[src/rtl/uart_dbg_bridge.sv]
// uart_dbg_bridge: UART-to-bus debug initiator.
//   A host PC sends 8N1 command frames on pad_rxd. Each command becomes one
//   single-word read or write on the peripheral data bus. Replies go out on
//   pad_txd.
//   Command format:
//     'W' (0x57) + addr[4, LE] + data[4, LE] -> one write, replies ACK 0x06
//     'R' (0x52) + addr[4, LE]               -> one read, replies 4 bytes LE
//     any other opcode                       -> replies NAK 0x15
// Ports:
//   clk_i      system clock
//   rst_n_i    synchronous active-low reset
//   pad_rxd    UART receive line (idle high, asynchronous to clk_i)
//   pad_txd    UART transmit line (idle high)
//   addr_o     bus address (holds its value between commands)
//   data_o     bus write data (holds its value between commands)
//   data_rd_o  one-cycle read strobe; data_i is sampled the following cycle
//   data_we_o  one-cycle write strobe
//   data_i     bus read data
//   busy_o     high from the end of the opcode byte until the response is sent
// Optional feature macro: UART_DBG_TIMEOUT_EN
//   When defined, a partial command is abandoned with a NAK if no byte
//   arrives for 16 frame times (160*CLK_DIV cycles).
// The command format carries four address and four data bytes, so
// DATA_BUS_WIDTH is expected to be 32.

`ifndef DATA_BUS_WIDTH
`define DATA_BUS_WIDTH 32
`endif
`ifndef CPU_FREQ_HZ
`define CPU_FREQ_HZ 50000000
`endif

module uart_dbg_bridge #(
  parameter int CLK_DIV = `CPU_FREQ_HZ / 115200
) (
  input  logic                       clk_i,
  input  logic                       rst_n_i,
  input  logic                       pad_rxd,
  output logic                       pad_txd,
  output logic [`DATA_BUS_WIDTH-1:0] addr_o,
  output logic [`DATA_BUS_WIDTH-1:0] data_o,
  output logic                       data_rd_o,
  output logic                       data_we_o,
  input  logic [`DATA_BUS_WIDTH-1:0] data_i,
  output logic                       busy_o
);

  localparam int            CW        = (CLK_DIV > 1) ? $clog2(CLK_DIV) : 1;
  localparam logic [CW-1:0] DIV_LAST  = CW'(CLK_DIV - 1);
  localparam logic [CW-1:0] HALF_LAST = CW'(CLK_DIV / 2 - 1);
  localparam logic [7:0]    OP_RD     = 8'h52;
  localparam logic [7:0]    OP_WR     = 8'h57;
  localparam logic [7:0]    CH_ACK    = 8'h06;
  localparam logic [7:0]    CH_NAK    = 8'h15;

  typedef enum logic [1:0] {RX_IDLE, RX_START, RX_DATA, RX_STOP} rx_state_e;
  typedef enum logic [2:0] {P_CMD, P_ADDR, P_DATA, P_BUS, P_RESP} p_state_e;

  // ---------------- RX front end ----------------
  logic          rxd_meta_q, rxd_sync_q, rxd_prev_q;
  rx_state_e     rx_state_q, rx_state_d;
  logic [CW-1:0] rx_cnt_q, rx_cnt_d;
  logic [2:0]    rx_bit_q, rx_bit_d;
  logic [7:0]    rx_shift_q, rx_shift_d;
  logic          rx_valid;

  // The byte is accepted at the middle of the stop bit; a low stop bit is
  // a framing error and simply produces no rx_valid.
  assign rx_valid = (rx_state_q == RX_STOP) && (rx_cnt_q == DIV_LAST) && rxd_sync_q;

  // Start detection needs a high-to-low transition so a line stuck low after
  // a framing error does not retrigger. The start bit is re-checked at its
  // midpoint to reject glitches, then every later sample lands mid-bit.
  always_comb begin
    rx_state_d = rx_state_q;
    rx_cnt_d   = rx_cnt_q + 1'b1;
    rx_bit_d   = rx_bit_q;
    rx_shift_d = rx_shift_q;
    case (rx_state_q)
      RX_IDLE: begin
        rx_cnt_d = '0;
        if (rxd_prev_q && !rxd_sync_q) rx_state_d = RX_START;
      end
      RX_START: begin
        if (rx_cnt_q == HALF_LAST) begin
          rx_cnt_d   = '0;
          rx_bit_d   = '0;
          rx_state_d = rxd_sync_q ? RX_IDLE : RX_DATA;
        end
      end
      RX_DATA: begin
        if (rx_cnt_q == DIV_LAST) begin
          rx_cnt_d   = '0;
          rx_shift_d = {rxd_sync_q, rx_shift_q[7:1]};
          rx_bit_d   = rx_bit_q + 1'b1;
          if (rx_bit_q == 3'd7) rx_state_d = RX_STOP;
        end
      end
      RX_STOP: begin
        if (rx_cnt_q == DIV_LAST) begin
          rx_cnt_d   = '0;
          rx_state_d = RX_IDLE;
        end
      end
      default: rx_state_d = RX_IDLE;
    endcase
  end

  // The synchronizer resets to the idle level so reset release is not
  // mistaken for a start bit.
  always_ff @(posedge clk_i) begin
    if (!rst_n_i) begin
      rxd_meta_q <= 1'b1;
      rxd_sync_q <= 1'b1;
      rxd_prev_q <= 1'b1;
      rx_state_q <= RX_IDLE;
      rx_cnt_q   <= '0;
      rx_bit_q   <= '0;
      rx_shift_q <= '0;
    end else begin
      rxd_meta_q <= pad_rxd;
      rxd_sync_q <= rxd_meta_q;
      rxd_prev_q <= rxd_sync_q;
      rx_state_q <= rx_state_d;
      rx_cnt_q   <= rx_cnt_d;
      rx_bit_q   <= rx_bit_d;
      rx_shift_q <= rx_shift_d;
    end
  end

  // ---------------- TX back end ----------------
  logic          tx_busy_q, tx_busy_d;
  logic [CW-1:0] tx_cnt_q, tx_cnt_d;
  logic [3:0]    tx_bit_q, tx_bit_d;
  logic [9:0]    tx_shift_q, tx_shift_d;
  logic          tx_last, tx_ready, tx_start;
  logic [7:0]    tx_byte;

  // TX counts as idle during the final cycle of a stop bit. A new byte
  // loaded then starts with no gap, which makes multi-byte replies
  // back-to-back.
  assign tx_last  = tx_busy_q && (tx_bit_q == 4'd9) && (tx_cnt_q == DIV_LAST);
  assign tx_ready = !tx_busy_q || tx_last;
  assign pad_txd  = tx_shift_q[0];

  // The shifter back-fills with ones, so the line is high whenever TX is idle.
  always_comb begin
    tx_busy_d  = tx_busy_q;
    tx_cnt_d   = tx_cnt_q;
    tx_bit_d   = tx_bit_q;
    tx_shift_d = tx_shift_q;
    if (tx_start && tx_ready) begin
      tx_busy_d  = 1'b1;
      tx_cnt_d   = '0;
      tx_bit_d   = '0;
      tx_shift_d = {1'b1, tx_byte, 1'b0};
    end else if (tx_busy_q) begin
      if (tx_cnt_q == DIV_LAST) begin
        tx_cnt_d = '0;
        if (tx_bit_q == 4'd9) begin
          tx_busy_d = 1'b0;
        end else begin
          tx_bit_d   = tx_bit_q + 1'b1;
          tx_shift_d = {1'b1, tx_shift_q[9:1]};
        end
      end else begin
        tx_cnt_d = tx_cnt_q + 1'b1;
      end
    end
  end

  // Reset forces the shifter to all ones, which cuts off any frame in flight
  // with the line held high.
  always_ff @(posedge clk_i) begin
    if (!rst_n_i) begin
      tx_busy_q  <= 1'b0;
      tx_cnt_q   <= '0;
      tx_bit_q   <= '0;
      tx_shift_q <= '1;
    end else begin
      tx_busy_q  <= tx_busy_d;
      tx_cnt_q   <= tx_cnt_d;
      tx_bit_q   <= tx_bit_d;
      tx_shift_q <= tx_shift_d;
    end
  end

  // ---------------- Parser ----------------
  p_state_e    p_state_q, p_state_d;
  logic        is_wr_q, is_wr_d;
  logic [1:0]  byte_cnt_q, byte_cnt_d;
  logic [31:0] addr_q, addr_d, data_q, data_d, rdata_q, rdata_d;
  logic        bus_ph_q, bus_ph_d;
  logic [2:0]  resp_cnt_q, resp_cnt_d;
  logic [2:0]  resp_total;
  logic        timeout;

  assign resp_total = is_wr_q ? 3'd1 : 3'd4;
  assign addr_o     = addr_q;
  assign data_o     = data_q;

`ifdef UART_DBG_TIMEOUT_EN
  localparam int            TO_CYCLES = 160 * CLK_DIV;
  localparam int            TW        = $clog2(TO_CYCLES);
  localparam logic [TW-1:0] TO_LAST   = TW'(TO_CYCLES - 1);
  logic [TW-1:0] timer_q, timer_d;

  // The inter-byte timer only runs while a command is being collected and
  // restarts on every received byte.
  always_comb begin
    timer_d = '0;
    if ((p_state_q == P_ADDR || p_state_q == P_DATA) && !rx_valid)
      timer_d = timer_q + 1'b1;
  end

  always_ff @(posedge clk_i) begin
    if (!rst_n_i) timer_q <= '0;
    else          timer_q <= timer_d;
  end

  assign timeout = (p_state_q == P_ADDR || p_state_q == P_DATA) &&
                   !rx_valid && (timer_q == TO_LAST);
`else
  assign timeout = 1'b0;
`endif

  // Parser state register together with its datapath registers.
  always_ff @(posedge clk_i) begin
    if (!rst_n_i) begin
      p_state_q  <= P_CMD;
      is_wr_q    <= 1'b0;
      byte_cnt_q <= '0;
      addr_q     <= '0;
      data_q     <= '0;
      rdata_q    <= '0;
      bus_ph_q   <= 1'b0;
      resp_cnt_q <= '0;
    end else begin
      p_state_q  <= p_state_d;
      is_wr_q    <= is_wr_d;
      byte_cnt_q <= byte_cnt_d;
      addr_q     <= addr_d;
      data_q     <= data_d;
      rdata_q    <= rdata_d;
      bus_ph_q   <= bus_ph_d;
      resp_cnt_q <= resp_cnt_d;
    end
  end

  // Next-state logic. Address and data bytes shift in from the top, so
  // after four bytes the first one received sits in the low byte
  // (little-endian). Bytes that arrive during P_BUS and P_RESP are ignored.
  always_comb begin
    p_state_d  = p_state_q;
    is_wr_d    = is_wr_q;
    byte_cnt_d = byte_cnt_q;
    addr_d     = addr_q;
    data_d     = data_q;
    rdata_d    = rdata_q;
    bus_ph_d   = bus_ph_q;
    resp_cnt_d = resp_cnt_q;
    case (p_state_q)
      P_CMD: begin
        if (rx_valid && (rx_shift_q == OP_RD || rx_shift_q == OP_WR)) begin
          is_wr_d    = (rx_shift_q == OP_WR);
          byte_cnt_d = '0;
          p_state_d  = P_ADDR;
        end
      end
      P_ADDR: begin
        if (timeout) begin
          p_state_d = P_CMD;
        end else if (rx_valid) begin
          addr_d     = {rx_shift_q, addr_q[31:8]};
          byte_cnt_d = byte_cnt_q + 1'b1;
          if (byte_cnt_q == 2'd3) begin
            bus_ph_d  = 1'b0;
            p_state_d = is_wr_q ? P_DATA : P_BUS;
          end
        end
      end
      P_DATA: begin
        if (timeout) begin
          p_state_d = P_CMD;
        end else if (rx_valid) begin
          data_d     = {rx_shift_q, data_q[31:8]};
          byte_cnt_d = byte_cnt_q + 1'b1;
          if (byte_cnt_q == 2'd3) begin
            bus_ph_d  = 1'b0;
            p_state_d = P_BUS;
          end
        end
      end
      P_BUS: begin
        // A read needs a second cycle to capture data_i behind the strobe.
        resp_cnt_d = '0;
        if (is_wr_q) begin
          p_state_d = P_RESP;
        end else if (!bus_ph_q) begin
          bus_ph_d = 1'b1;
        end else begin
          rdata_d   = data_i;
          p_state_d = P_RESP;
        end
      end
      P_RESP: begin
        // Once every reply byte has been handed to TX, the end of the last
        // stop bit returns the parser to P_CMD.
        if (tx_start && tx_ready)
          resp_cnt_d = resp_cnt_q + 1'b1;
        else if (resp_cnt_q == resp_total && tx_last)
          p_state_d = P_CMD;
      end
      default: p_state_d = P_CMD;
    endcase
  end

  // Output logic. A NAK is only sent if TX can take it at that moment. If a
  // host floods bad opcodes faster than NAKs can drain, the extra NAKs are
  // dropped rather than queued.
  always_comb begin
    data_we_o = (p_state_q == P_BUS) && is_wr_q;
    data_rd_o = (p_state_q == P_BUS) && !is_wr_q && !bus_ph_q;
    busy_o    = (p_state_q != P_CMD);
    tx_start  = 1'b0;
    tx_byte   = CH_NAK;
    case (p_state_q)
      P_CMD:          tx_start = rx_valid && (rx_shift_q != OP_RD) && (rx_shift_q != OP_WR);
      P_ADDR, P_DATA: tx_start = timeout;
      P_RESP: begin
        tx_start = (resp_cnt_q < resp_total);
        if (is_wr_q) begin
          tx_byte = CH_ACK;
        end else begin
          case (resp_cnt_q[1:0])
            2'd0:    tx_byte = rdata_q[7:0];
            2'd1:    tx_byte = rdata_q[15:8];
            2'd2:    tx_byte = rdata_q[23:16];
            default: tx_byte = rdata_q[31:24];
          endcase
        end
      end
      default: tx_start = 1'b0;
    endcase
  end

endmodule

[config.mk]
export PLATFORM = asap7
export DESIGN_NAME = uart_dbg_bridge
export DESIGN_NICKNAME = d
export VERILOG_FILES = /design/src/rtl/uart_dbg_bridge.sv
export SDC_FILE = /design/constraint.sdc
export NUM_CORES = 1
export LEC_CHECK = 0
export ABC_AREA = 0
export BUFFER_PORTS_ARGS = -buffer_cell BUFx2_ASAP7_75t_R
export CAP_MARGIN = 20
export CORE_ASPECT_RATIO = 2
export CORE_MARGIN = 1
export CORE_UTILIZATION = 35
export CORNER = WC
export CTS_CLUSTER_DIAMETER = 30
export CTS_CLUSTER_SIZE = 14
export DETAILED_ROUTE_END_ITERATION = 16
export MAX_ROUTING_LAYER = M5
export SYNTH_ARGS = -nofsm -noshare
export SYNTH_HDL_FRONTEND = slang
export SYNTH_SLANG_ARGS = --single-unit
export TNS_END_PERCENT = 30
[constraint.sdc]
# times in ps, capacitances in fF
create_clock -name clk_i -period 530 [get_ports clk_i]
set_input_delay 159 -clock clk_i [delete_from_list [all_inputs] [get_ports clk_i]]
set_output_delay 159 -clock clk_i [all_outputs]
set_load 1 [all_outputs]
[asap7_excerpts/config.mk]
# Excerpt of asap7/config.mk
# The design's config.mk overrides what is set with ?=.
export DONT_USE_CELLS          = *x1p*_ASAP7* *xp*_ASAP7*
export DONT_USE_CELLS          += SDF* ICG*
export MIN_ROUTING_LAYER       ?= M2
export MIN_CLK_ROUTING_LAYER   ?= M4
export MAX_ROUTING_LAYER       ?= M7
[asap7_excerpts/tech.lef]
# Excerpt of asap7/lef/asap7_tech_1x_201209.lef
LAYER M2
  TYPE ROUTING ;
  DIRECTION HORIZONTAL ;
  WIDTH 0.018 ;
  PITCH 0.045 0.036 ;
END M2
LAYER M3
  TYPE ROUTING ;
  DIRECTION VERTICAL ;
  PITCH 0.036 ;
  WIDTH 0.018 ;
END M3
LAYER M4
  TYPE ROUTING ;
  DIRECTION HORIZONTAL ;
  PITCH 0.048 ;
  WIDTH 0.024 ;
END M4
LAYER M5
  TYPE ROUTING ;
  DIRECTION VERTICAL ;
  PITCH 0.048 ;
  WIDTH 0.024 ;
END M5
LAYER M6
  TYPE ROUTING ;
  DIRECTION HORIZONTAL ;
  PITCH 0.064 ;
  WIDTH 0.032 ;
END M6
LAYER M7
  TYPE ROUTING ;
  DIRECTION VERTICAL ;
  PITCH 0.064 ;
  WIDTH 0.032 ;
  TYPE ROUTING ;
  DIRECTION VERTICAL ;
END M7
# Excerpt of asap7/lef/asap7sc7p5t_28_R_1x_220121a.lef
SITE asap7sc7p5t
  CLASS CORE ;
  SIZE 0.054 BY 0.270 ;
END asap7sc7p5t
[asap7_excerpts/setRC.tcl]
# Excerpt of asap7/setRC.tcl
# Resistance in kohm and capacitance in fF, per um of wire. Final timing uses extracted values instead.
set_layer_rc -layer M2 -resistance 4.62311E-02 -capacitance 1.84542E-01
set_layer_rc -layer M3 -resistance 3.63251E-02 -capacitance 1.53955E-01
set_layer_rc -layer M4 -resistance 2.03083E-02 -capacitance 1.89434E-01
set_layer_rc -layer M5 -resistance 1.93005E-02 -capacitance 1.71593E-01
set_layer_rc -layer M6 -resistance 1.18619E-02 -capacitance 1.76146E-01
set_layer_rc -layer M7 -resistance 1.25311E-02 -capacitance 1.47030E-01
set_wire_rc -signal -resistance 3.23151E-02 -capacitance 1.73323E-01
set_wire_rc -clock -resistance 5.13971E-02 -capacitance 1.44549E-01
[asap7_excerpts/cells.lib]
/* An excerpt, not the whole library; the values are those that the flow read. It holds, for a
   selection of cell families, the type with the most total area after synthesis. It also covers
   part of the worst setup path after layout. Some of that path's arcs have their delay table, with
   only the index points near the path's slews and loads. The other tables are samples, cut to their
   first index points. All files have the units and conditions of the first. Other cells, attributes
   and tables are omitted. */
/* asap7/lib/NLDM/asap7sc7p5t_AO_RVT_SS_nldm_211120.lib.gz */
library (asap7sc7p5t_AO_RVT_SS_nldm_211120) {
  delay_model : table_lookup;
  capacitive_load_unit (1,ff);
  leakage_power_unit : "1pW";
  time_unit : "1ps";
  voltage_unit : "1V";
  input_threshold_pct_fall : 50;
  input_threshold_pct_rise : 50;
  nom_temperature : 100;
  nom_voltage : 0.63;
  output_threshold_pct_fall : 50;
  output_threshold_pct_rise : 50;
  slew_lower_threshold_pct_fall : 10;
  slew_lower_threshold_pct_rise : 10;
  slew_upper_threshold_pct_fall : 90;
  slew_upper_threshold_pct_rise : 90;
  operating_conditions (PVT_0P63V_100C) {
    process : 1;
    temperature : 100;
    voltage : 0.63;
  }
  cell (AO21x1_ASAP7_75t_R) {
    area : 0.08748;
    leakage_power () {
      value : 1595.57;
    }
    pin (Y) {
      direction : output;
      function : "(A1 * A2) + (B)";
    }
    pin (A1) {
      direction : input;
      capacitance : 0.514506;
      rise_capacitance : 0.514506;
      fall_capacitance : 0.50706;
    }
    pin (A2) {
      direction : input;
      capacitance : 0.528252;
      rise_capacitance : 0.528014;
      fall_capacitance : 0.528252;
    }
    pin (B) {
      direction : input;
      capacitance : 0.529141;
      rise_capacitance : 0.525341;
      fall_capacitance : 0.529141;
    }
  }
}
/* asap7/lib/NLDM/asap7sc7p5t_INVBUF_RVT_SS_nldm_220122.lib.gz */
library (asap7sc7p5t_INVBUF_RVT_SS_nldm_211120) {
  lu_table_template (delay_template_7x7_x1) {
    variable_1 : input_net_transition;
    variable_2 : total_output_net_capacitance;
  }
  cell (BUFx2_ASAP7_75t_R) {
    area : 0.0729;
    leakage_power () {
      value : 1885.9;
    }
    pin (Y) {
      direction : output;
      function : "A";
      timing () {
        related_pin : "A";
        timing_sense : positive_unate;
        timing_type : combinational;
        cell_fall (delay_template_7x7_x1) {
          index_1 ("5, 10, 20, 40");
          index_2 ("1.44, 2.88");
          values ( \
            "27.6902, 32.3373", \
            "29.3422, 33.9744", \
            "32.9584, 37.607", \
            "39.9892, 44.6455" \
          );
        }
      }
    }
    pin (A) {
      direction : input;
      capacitance : 0.5065;
      rise_capacitance : 0.5065;
      fall_capacitance : 0.506375;
    }
  }
  cell (BUFx3_ASAP7_75t_R) {
    area : 0.08748;
    pin (Y) {
      direction : output;
      function : "A";
      timing () {
        related_pin : "A";
        timing_sense : positive_unate;
        timing_type : combinational;
        cell_fall (delay_template_7x7_x1) {
          index_1 ("40, 80");
          index_2 ("1.44, 2.88, 5.76");
          values ( \
            "37.0392, 40.4033, 46.0787", \
            "47.6339, 51.3206, 57.2445" \
          );
        }
      }
    }
    pin (A) {
      direction : input;
      capacitance : 0.587707;
      rise_capacitance : 0.587656;
      fall_capacitance : 0.587707;
    }
  }
}
/* asap7/lib/NLDM/asap7sc7p5t_OA_RVT_SS_nldm_211120.lib.gz */
library (asap7sc7p5t_OA_RVT_SS_nldm_211120) {
  cell (OA211x2_ASAP7_75t_R) {
    area : 0.11664;
    leakage_power () {
      value : 2244.72;
    }
    pin (Y) {
      direction : output;
      function : "(A1 * B * C) + (A2 * B * C)";
    }
    pin (A1) {
      direction : input;
      capacitance : 0.452518;
      rise_capacitance : 0.450054;
      fall_capacitance : 0.452518;
    }
    pin (A2) {
      direction : input;
      capacitance : 0.481403;
      rise_capacitance : 0.481403;
      fall_capacitance : 0.480953;
    }
    pin (B) {
      direction : input;
      capacitance : 0.364942;
      rise_capacitance : 0.364942;
      fall_capacitance : 0.359935;
    }
    pin (C) {
      direction : input;
      capacitance : 0.375156;
      rise_capacitance : 0.375156;
      fall_capacitance : 0.368269;
    }
  }
}
/* asap7/lib/NLDM/asap7sc7p5t_SEQ_RVT_SS_nldm_220123.lib */
library (asap7sc7p5t_SEQ_RVT_SS_nldm_220123) {
  lu_table_template (delay_template_7x7) {
    variable_1 : input_net_transition;
    variable_2 : total_output_net_capacitance;
  }
  power_lut_template (passive_power_template_7x1) {
    variable_1 : input_transition_time;
  }
  cell (DFFHQNx1_ASAP7_75t_R) {
    area : 0.2916;
    leakage_power () {
      value : 3148.24;
    }
    pin (QN) {
      direction : output;
      function : "IQN";
      timing () {
        related_pin : "CLK";
        timing_sense : non_unate;
        timing_type : rising_edge;
        cell_fall (delay_template_7x7) {
          index_1 ("10, 20");
          index_2 ("2.88, 5.76");
          values ( \
            "92.1511, 111.196", \
            "95.7604, 114.813" \
          );
        }
      }
    }
    pin (CLK) {
      direction : input;
      capacitance : 0.446638;
      rise_capacitance : 0.446567;
      fall_capacitance : 0.446638;
      internal_power () {
        when : "(!D * !QN)";
        fall_power (passive_power_template_7x1) {
          index_1 ("5, 10, 20");
          values ( \
            "0.451302, 0.449199, 0.445102" \
          );
        }
      }
    }
    pin (D) {
      direction : input;
      capacitance : 0.524726;
      rise_capacitance : 0.524726;
      fall_capacitance : 0.518657;
    }
    ff (IQN,IQNN) {
      clocked_on : "CLK";
      next_state : "!D";
    }
  }
}
/* asap7/lib/NLDM/asap7sc7p5t_SIMPLE_RVT_SS_nldm_211120.lib.gz */
library (asap7sc7p5t_SIMPLE_RVT_SS_nldm_211120) {
  lu_table_template (delay_template_7x7_x1) {
    variable_1 : input_net_transition;
    variable_2 : total_output_net_capacitance;
  }
  cell (AND2x4_ASAP7_75t_R) {
    area : 0.1458;
    pin (Y) {
      direction : output;
      function : "(A * B)";
      timing () {
        related_pin : "B";
        timing_sense : positive_unate;
        timing_type : combinational;
        cell_fall (delay_template_7x7_x1) {
          index_1 ("10, 20, 40");
          index_2 ("2.88, 5.76, 11.52");
          values ( \
            "28.8199, 33.4569, 41.3343", \
            "32.4194, 37.0414, 44.9391", \
            "39.4953, 43.9945, 51.88" \
          );
        }
      }
    }
    pin (A) {
      direction : input;
      capacitance : 0.952813;
      rise_capacitance : 0.952813;
      fall_capacitance : 0.933266;
    }
    pin (B) {
      direction : input;
      capacitance : 0.914873;
      rise_capacitance : 0.914334;
      fall_capacitance : 0.914873;
    }
  }
  cell (AND3x4_ASAP7_75t_R) {
    area : 0.20412;
    pin (Y) {
      direction : output;
      function : "(A * B * C)";
      timing () {
        related_pin : "C";
        timing_sense : positive_unate;
        timing_type : combinational;
        cell_fall (delay_template_7x7_x1) {
          index_1 ("10, 20");
          index_2 ("2.88, 5.76");
          values ( \
            "42.8995, 48.2818", \
            "46.3359, 51.6842" \
          );
        }
      }
    }
    pin (A) {
      direction : input;
      capacitance : 0.929651;
      rise_capacitance : 0.929185;
      fall_capacitance : 0.929651;
    }
    pin (B) {
      direction : input;
      capacitance : 0.88764;
      rise_capacitance : 0.88764;
      fall_capacitance : 0.854746;
    }
    pin (C) {
      direction : input;
      capacitance : 0.919501;
      rise_capacitance : 0.919501;
      fall_capacitance : 0.884543;
    }
  }
  cell (NAND2x1_ASAP7_75t_R) {
    area : 0.08748;
    leakage_power () {
      value : 1019.9;
    }
    pin (Y) {
      direction : output;
      function : "(!A) + (!B)";
    }
    pin (A) {
      direction : input;
      capacitance : 0.924899;
      rise_capacitance : 0.924899;
      fall_capacitance : 0.89242;
    }
    pin (B) {
      direction : input;
      capacitance : 0.924444;
      rise_capacitance : 0.924352;
      fall_capacitance : 0.924444;
    }
  }
}
* Word-level counts from Yosys, hierarchy flattened
Index checks and enable logic that the tools add are counted.
Storage, ports and cells: word-level logic and storage cells 159, output and inout bits 68, register bits 154
Operators by class: bitwise logic cells 3, $lt $le $gt $ge 1, add/subtract/negate cells 6, multiplexer cells 47, eq/ne operators 38, reduce and logical (&&, ||, !) cells 45
Operators by type and width (number):
- 9-bit 2-to-1 mux | 7
- 3-bit 2-to-1 mux | 13
- 9-bit one-hot mux with 3 select lines | 1
- 2-bit != test (second input constant) | 13
- 8-bit one-hot mux with 3 select lines | 1
- 9-bit by 1-bit adder with 9-bit output (second input constant) | 2
- 9-bit == test (second input constant) | 2
- 8-bit by 7-bit == test with 1-bit output (second input constant) | 2
- 2-bit 2-to-1 mux | 8
- 8-bit 2-to-1 mux | 2
- 8-bit by 7-bit != test with 1-bit output (second input constant) | 2
- 3-bit one-hot mux with 5 select lines | 1
- 3-bit AND reduction | 5
- 1-bit logical AND | 13
- 3-bit one-hot mux with 2 select lines | 2
- 2-bit nonzero test | 6
- 2-bit AND reduction | 5
- 9-bit by 8-bit == test with 1-bit output (second input constant) | 1
- 2-bit == test (second input constant) | 4
- 1-bit 2-to-1 mux | 8
- 2-bit by 1-bit != test with 1-bit output (second input constant) | 4
- 2-bit one-hot mux with 4 select lines | 1
- 8-bit AND reduction | 1
- 3-bit by 1-bit adder with 3-bit output (second input constant) | 2
- other kinds (21) | 34

* Depth between registers and ports, before layout
depth after elaboration 9, mapped depth 9, gate-level depth less buffers 6

* Worst setup path after synthesis
No wires, ideal clock.
path type reg-to-reg, from register rx_cnt_q[1], to register addr_q[30] (netlist: addr_o[30]), path slack 67.8 ps, cell stages (with the launch flop) 8, required time 502.4 ps, path buffers 3, arrival 434.6 ps, library setup time 27.6 ps, cells stage by stage DFFHQNx1 -> AND5x1 -> AND3x1 -> BUFx3 -> BUFx2 -> AO21x1 -> OA211x2 -> BUFx2
On the way: longest elaborated chain between the ends 4
Ends and longest elaborated chain:
- start: declaration | RTL line 62 | logic [CW-1:0] rx_cnt_q, rx_cnt_d;
- start signal: assignment | RTL line 125 | rx_cnt_q <= rx_cnt_d;
- 9-bit == test | RTL line 69 | assign rx_valid = (rx_state_q == RX_STOP) && (rx_cnt_q == DIV_LAST) && rxd_sync_q;
- 1-bit logical AND (2 in a row) | RTL line 69
- 2-bit AND reduction (no line)
- end signal: assignment | RTL line 242 | addr_q <= addr_d;
- end: declaration | RTL line 192 | logic [31:0] addr_q, addr_d, data_q, data_d, rdata_q, rdata_d;
Every way passes these cells. A chain may end at the register's enable or synchronous reset.

* Worst setup path in the final report
from register p_state_q[2], to output port data_we_o
On the way: longest elaborated chain between the ends 2
Ends and longest elaborated chain:
- start: declaration | RTL line 189 | p_state_e p_state_q, p_state_d;
- start signal: assignment | RTL line 239 | p_state_q <= p_state_d;
- 3-bit by 2-bit == test with 1-bit output | RTL line 322 | data_we_o = (p_state_q == P_BUS) && is_wr_q;
- 1-bit logical AND | RTL line 322
- end: declaration | RTL line 43 | output logic data_we_o,
Every way passes these cells.

* The excerpt's cells in the synthesized netlist
Instances and area:
- DFFHQNx1 | number 154, total area 44.906 µm²
- OA211x2 | number 116, total area 13.530 µm²
- BUFx2 | number 155, total area 11.300 µm²
- AO21x1 | number 90, total area 7.873 µm²
- NAND2x1 | number 70, total area 6.124 µm²
- BUFx3 | number 10, total area 0.875 µm²
- types not in the excerpt (30) | number 317, total area 26.361 µm²
- total | number 912, total area 110.968 µm²

* Slew, load and delay along the final worst setup path
Loads are pin plus wire capacitance. Wire resistance can move a delay away from a plain table lookup.
Start of the path: path type reg-to-output, clock arrival at the launching flip-flop 113.1 ps
Arc by arc:
- DFFHQNx1 | timing arc CLK->QN, transitions rise->fall, input wire delay 0.0 ps, input slew 18.9 ps, fanout 4, output load 3.09 fF, cell delay 96.6 ps
- BUFx3 | timing arc A->Y, transitions fall->fall, input wire delay 0.2 ps, input slew 57.4 ps, fanout 2, output load 1.86 fF, cell delay 42.6 ps
- AND3x4 | timing arc C->Y, transitions fall->fall, input wire delay 0.2 ps, input slew 15.5 ps, fanout 4, output load 4.84 fF, cell delay 48.3 ps
- AND2x4 | timing arc B->Y, transitions fall->fall, input wire delay 0.4 ps, input slew 24.2 ps, fanout 1, output load 1.03 fF, cell delay 30.9 ps
- BUFx2 | timing arc A->Y, transitions fall->fall, input wire delay 0.1 ps, input slew 10.8 ps, fanout 1, output load 1.38 fF, cell delay 29.4 ps
End of the path: arrival 362.0 ps, required time 371.0 ps, path slack 9.0 ps

==> metrics.md <==
| Metric | Value |
|---|---|
| Worst Hold Launch | `rxd_meta_q` |
| CP Data Required Time | `371 ps` |
| Synth unique cells | `36` |
| Ant diodes | `0` |
| CP cell instances | `BUFx3 > AND3x4 > AND2x4 > BUFx2` |
| Hold WC Path Type | `flip-flop to flip-flop` |
| Area post-placement | `113 um^2` |
| Max IR drop VDD | `2.49 mV` |
| Largest area contributor in the netlist | `DFFHQNx1` |
| Max cap viols | `0` |
| Peak Freq | `1920 MHz` |
| Global-route wire length before repair | `3360 um` |
| Initial core utilization | `35.7%` |
| 1st-pass router iterations | `4` |
| CTS clk-pin slew, worst paths | `20 ps` |
| Syn Nets | `947` |
| Clock Latency Late Sink | `114 ps` |
| Reg2Reg Depth | `6` |
| Die Ht | `27.2 um` |
| IO Port Bufs | `102` |
| Arr. time, crit path | `362 ps` |
| #FFs+latches synth | `154` |
| Critical R2R Launch | `tx_busy_q` |
| Post-Layout Cell Count | `1,096` |
| H-Tree Depth | `4` |
| TritonCTS clock tree | `built` |
| CP max FO | `4` |
| Residual DRC | `0` |
| Tot Pwr | `715 uW` |
| CP top delay family | `flip-flops` |
| Die W | `14.6 um` |
| Placed cells | `1,054` |
| Busiest grt layer | `M3` |
| Total gr overflow | `0` |
| Kind of critical path | `flip-flop to output port` |
| Dpl hpwl | `1510 um` |
| Synth Area per Inst | `0.122 um^2` |
| DR vias | `7,213` |
| Clk sinks | `154` |
| Worst r2r dst | `tx_bit_q[0]` |
| Critical Path Slowest Stage Cell | `DFFHQNx1` |
| Min Tclk post-route | `521 ps` |
| DR vias/cell | `6.58` |
| Final period util | `98.3%` |
| Clock Tree Buf Depth | `2` |
| TritonCTS Buffers | `17` |
| Post-DR wirelength/cell | `1.95 um` |
| Relative slew slack | `42.0%` |
| M4 Usage GRT | `2.12%` |
| Mapped Area | `111 um^2` |
| Final hold violations | `0` |
| Antenna viol nets, final | `0` |
| Worst path buffer plus inverter count | `2` |
| Critical path endpoint category | `output port` |
| Ratio of cells with drive above 1 in the final layout | `38.4%` |
| Global-route M3 utilization | `14.3%` |
| Net count, final | `934` |
| Final Setup Violations | `0` |
| Worst hold path depth | `1` |
| R2r setup slk | `41 ps` |
| Hold_buf cts | `0` |
| Synth Instances | `912` |
| Num ports | `103` |
| Vias in the first global route | `6,787` |
| Share of the synthesized area in the top cell type | `40.5%` |
| Tot GR Track Use | `8.68%` |
| CP max stage delay | `97 ps` |
| Synth area leaders | `DFFHQNx1, OA211x2, BUFx2` |
| Skew final | `8.76 ps` |
| Hold-critical path endpoint | `rxd_sync_q` |
| PwrDens | `5810 nW/um^2` |
| Iter 0 DRT Violations | `226` |
| Cell area after layout | `123 um^2` |
| M2 Use GR | `13.6%` |
| Seq/Total Area, Yosys | `40.5%` |
| Largest net degree at the start of global routing | `83` |
| Routed WL | `2140 um` |
| Critical path launch point type | `flip-flop` |
| Core Rows | `92` |
| Status | `finished, final reports clean` |
| Leak | `1.80 uW` |
| Clock root buffer | `BUFx8` |
| Die area | `397 um^2` |
| RD Place Congestion | `0.591` |
| RSZ-0062 raised after global routing | `yes` |
| Slew @ Worst Pin | `185 ps` |
| Area Growth Syn to Fin | `10.9%` |
| Core Region | `311 um^2` |
| YS warnings | `1` |
| Final Max Tran Viols | `0` |
==> worst register-to-register path: stages (launching register included) <==
cell and delay, ps:
DFFHQNx1 99, OR2x2 50, OR5x1 85, OA21x2 49, AO211x2 61, AND2x2 64, OA211x2 70
==> cells in the mapped netlist, drive strengths merged <==
master    n
NOR3      1
INV     118
OA31      1
AND2     19
OAI21    15
NAND2    70
NAND3     1
DFFHQN  154
AO21     91
OR4       5
AND3     33
AND4     14
NOR2     13
XOR2      5
XNOR2     4
AO221     6
BUF     168
OR3      19
OA22      1
AND5      8
OR2      12
AO32      2
AO211     1
OAI22     3
AOI211    1
AO222     1
OA21     16
AO31      1
OA211   116
AOI21    10
OR5       3
==> stage by stage <==
step	utilization [%]	hold slack, ps	setup slack (ps)	TNS, ps
after detailed placement	36.4	73.2	51.2	0
final	39.5	64.1	9.00	0
after floorplan	-	67.4	67.8	0
after global placement	36.4	75.5	54.0	0
after CTS	39.4	64.0	0.100	0
after global routing	39.5	67.7	-2.05	-4.06
==> report_power, final <==
group	leakage (uW)	internal, uW	switching, uW
sequential	0.395	275	1.44
clock	0.185	261	124
combinational	1.22	19.1	33.6
total	1.80	555	159
==> state kept, by name (all words and copies together) (netlist names), 2 cells and up <==
signal / cells
rdata_q: 32
p_state_q: 3
tx_bit_q: 4
tx_cnt_q: 9
tx_shift_q: 9
byte_cnt_q: 2
rx_shift_q: 8
rx_state_q: 2
resp_cnt_q: 3
addr_o: 32
rx_cnt_q: 9
rx_bit_q: 3
data_o: 32
==> cells by family after synthesis <==
logic type,after synthesis,synth area share [%]
compound gates,265,25.9
xor+xnor,9,1.30
buf+inv,286,16.0
flops,154,40.5
simple gates,198,16.3
==> cell type report <==
cell class,instances,area (um^2)
multi-input cells,472,48.5
inverters,118,5.21
well taps,184,5.37
clock inverters,6,0.816
fillers,1518,188
flip-flops and latches,154,44.9
clock buffers,26,8.00
repair buffers,136,10.2
==> layer usage <==
metal  routed length, um  part of all wire, %
M3                  1130                   53
M2                   807                   38
M4                   134                  6.3
M6                     0                    0
M7                     0                    0
M5                    66                  3.1
==> how the worst max path moves through the flow <==
stage / from / endpoint / slack (ps) / cells after the start
final: p_state_q[2] / data_we_o / 9 / 4
after global placement: tx_busy_q / tx_bit_q[0] / 54 / 6
after global routing: p_state_q[2] / data_we_o / -2 / 4
after floorplan: rx_cnt_q[1] / addr_o[30] / 68 / 7
after CTS: p_state_q[2] / busy_o / 0.1 / 4
after detailed placement: tx_busy_q / tx_bit_q[0] / 51 / 6
==> cells in the final DEF, fill, tap and decap left out, drive strengths merged, types with 4 or more instances in the layout <==
cell | netlist | layout
AO221 | 6 | 6
INV | 118 | 123
OA21 | 16 | 16
AND4 | 14 | 14
OR3 | 19 | 19
NAND2 | 70 | 70
AO21 | 91 | 91
AND5 | 8 | 8
XOR2 | 5 | 5
AOI21 | 10 | 10
OA211 | 116 | 116
OR4 | 5 | 5
XNOR2 | 4 | 4
AND2 | 19 | 19
BUF | 168 | 162
DFFHQN | 154 | 154
OR2 | 12 | 12
NOR2 | 13 | 13
AND3 | 33 | 33
OAI21 | 15 | 15
==> what timing repair did <==
| action | CTS | global route |
|---|---|---|
| resized for setup | 5 | 4 |
| setup buffers | 8 | 2 |
| pin swaps | 1 | 1 |
| setup endpoints to repair | 2 | 3 |
No activity file was read; power rests on OpenSTA's default activity.
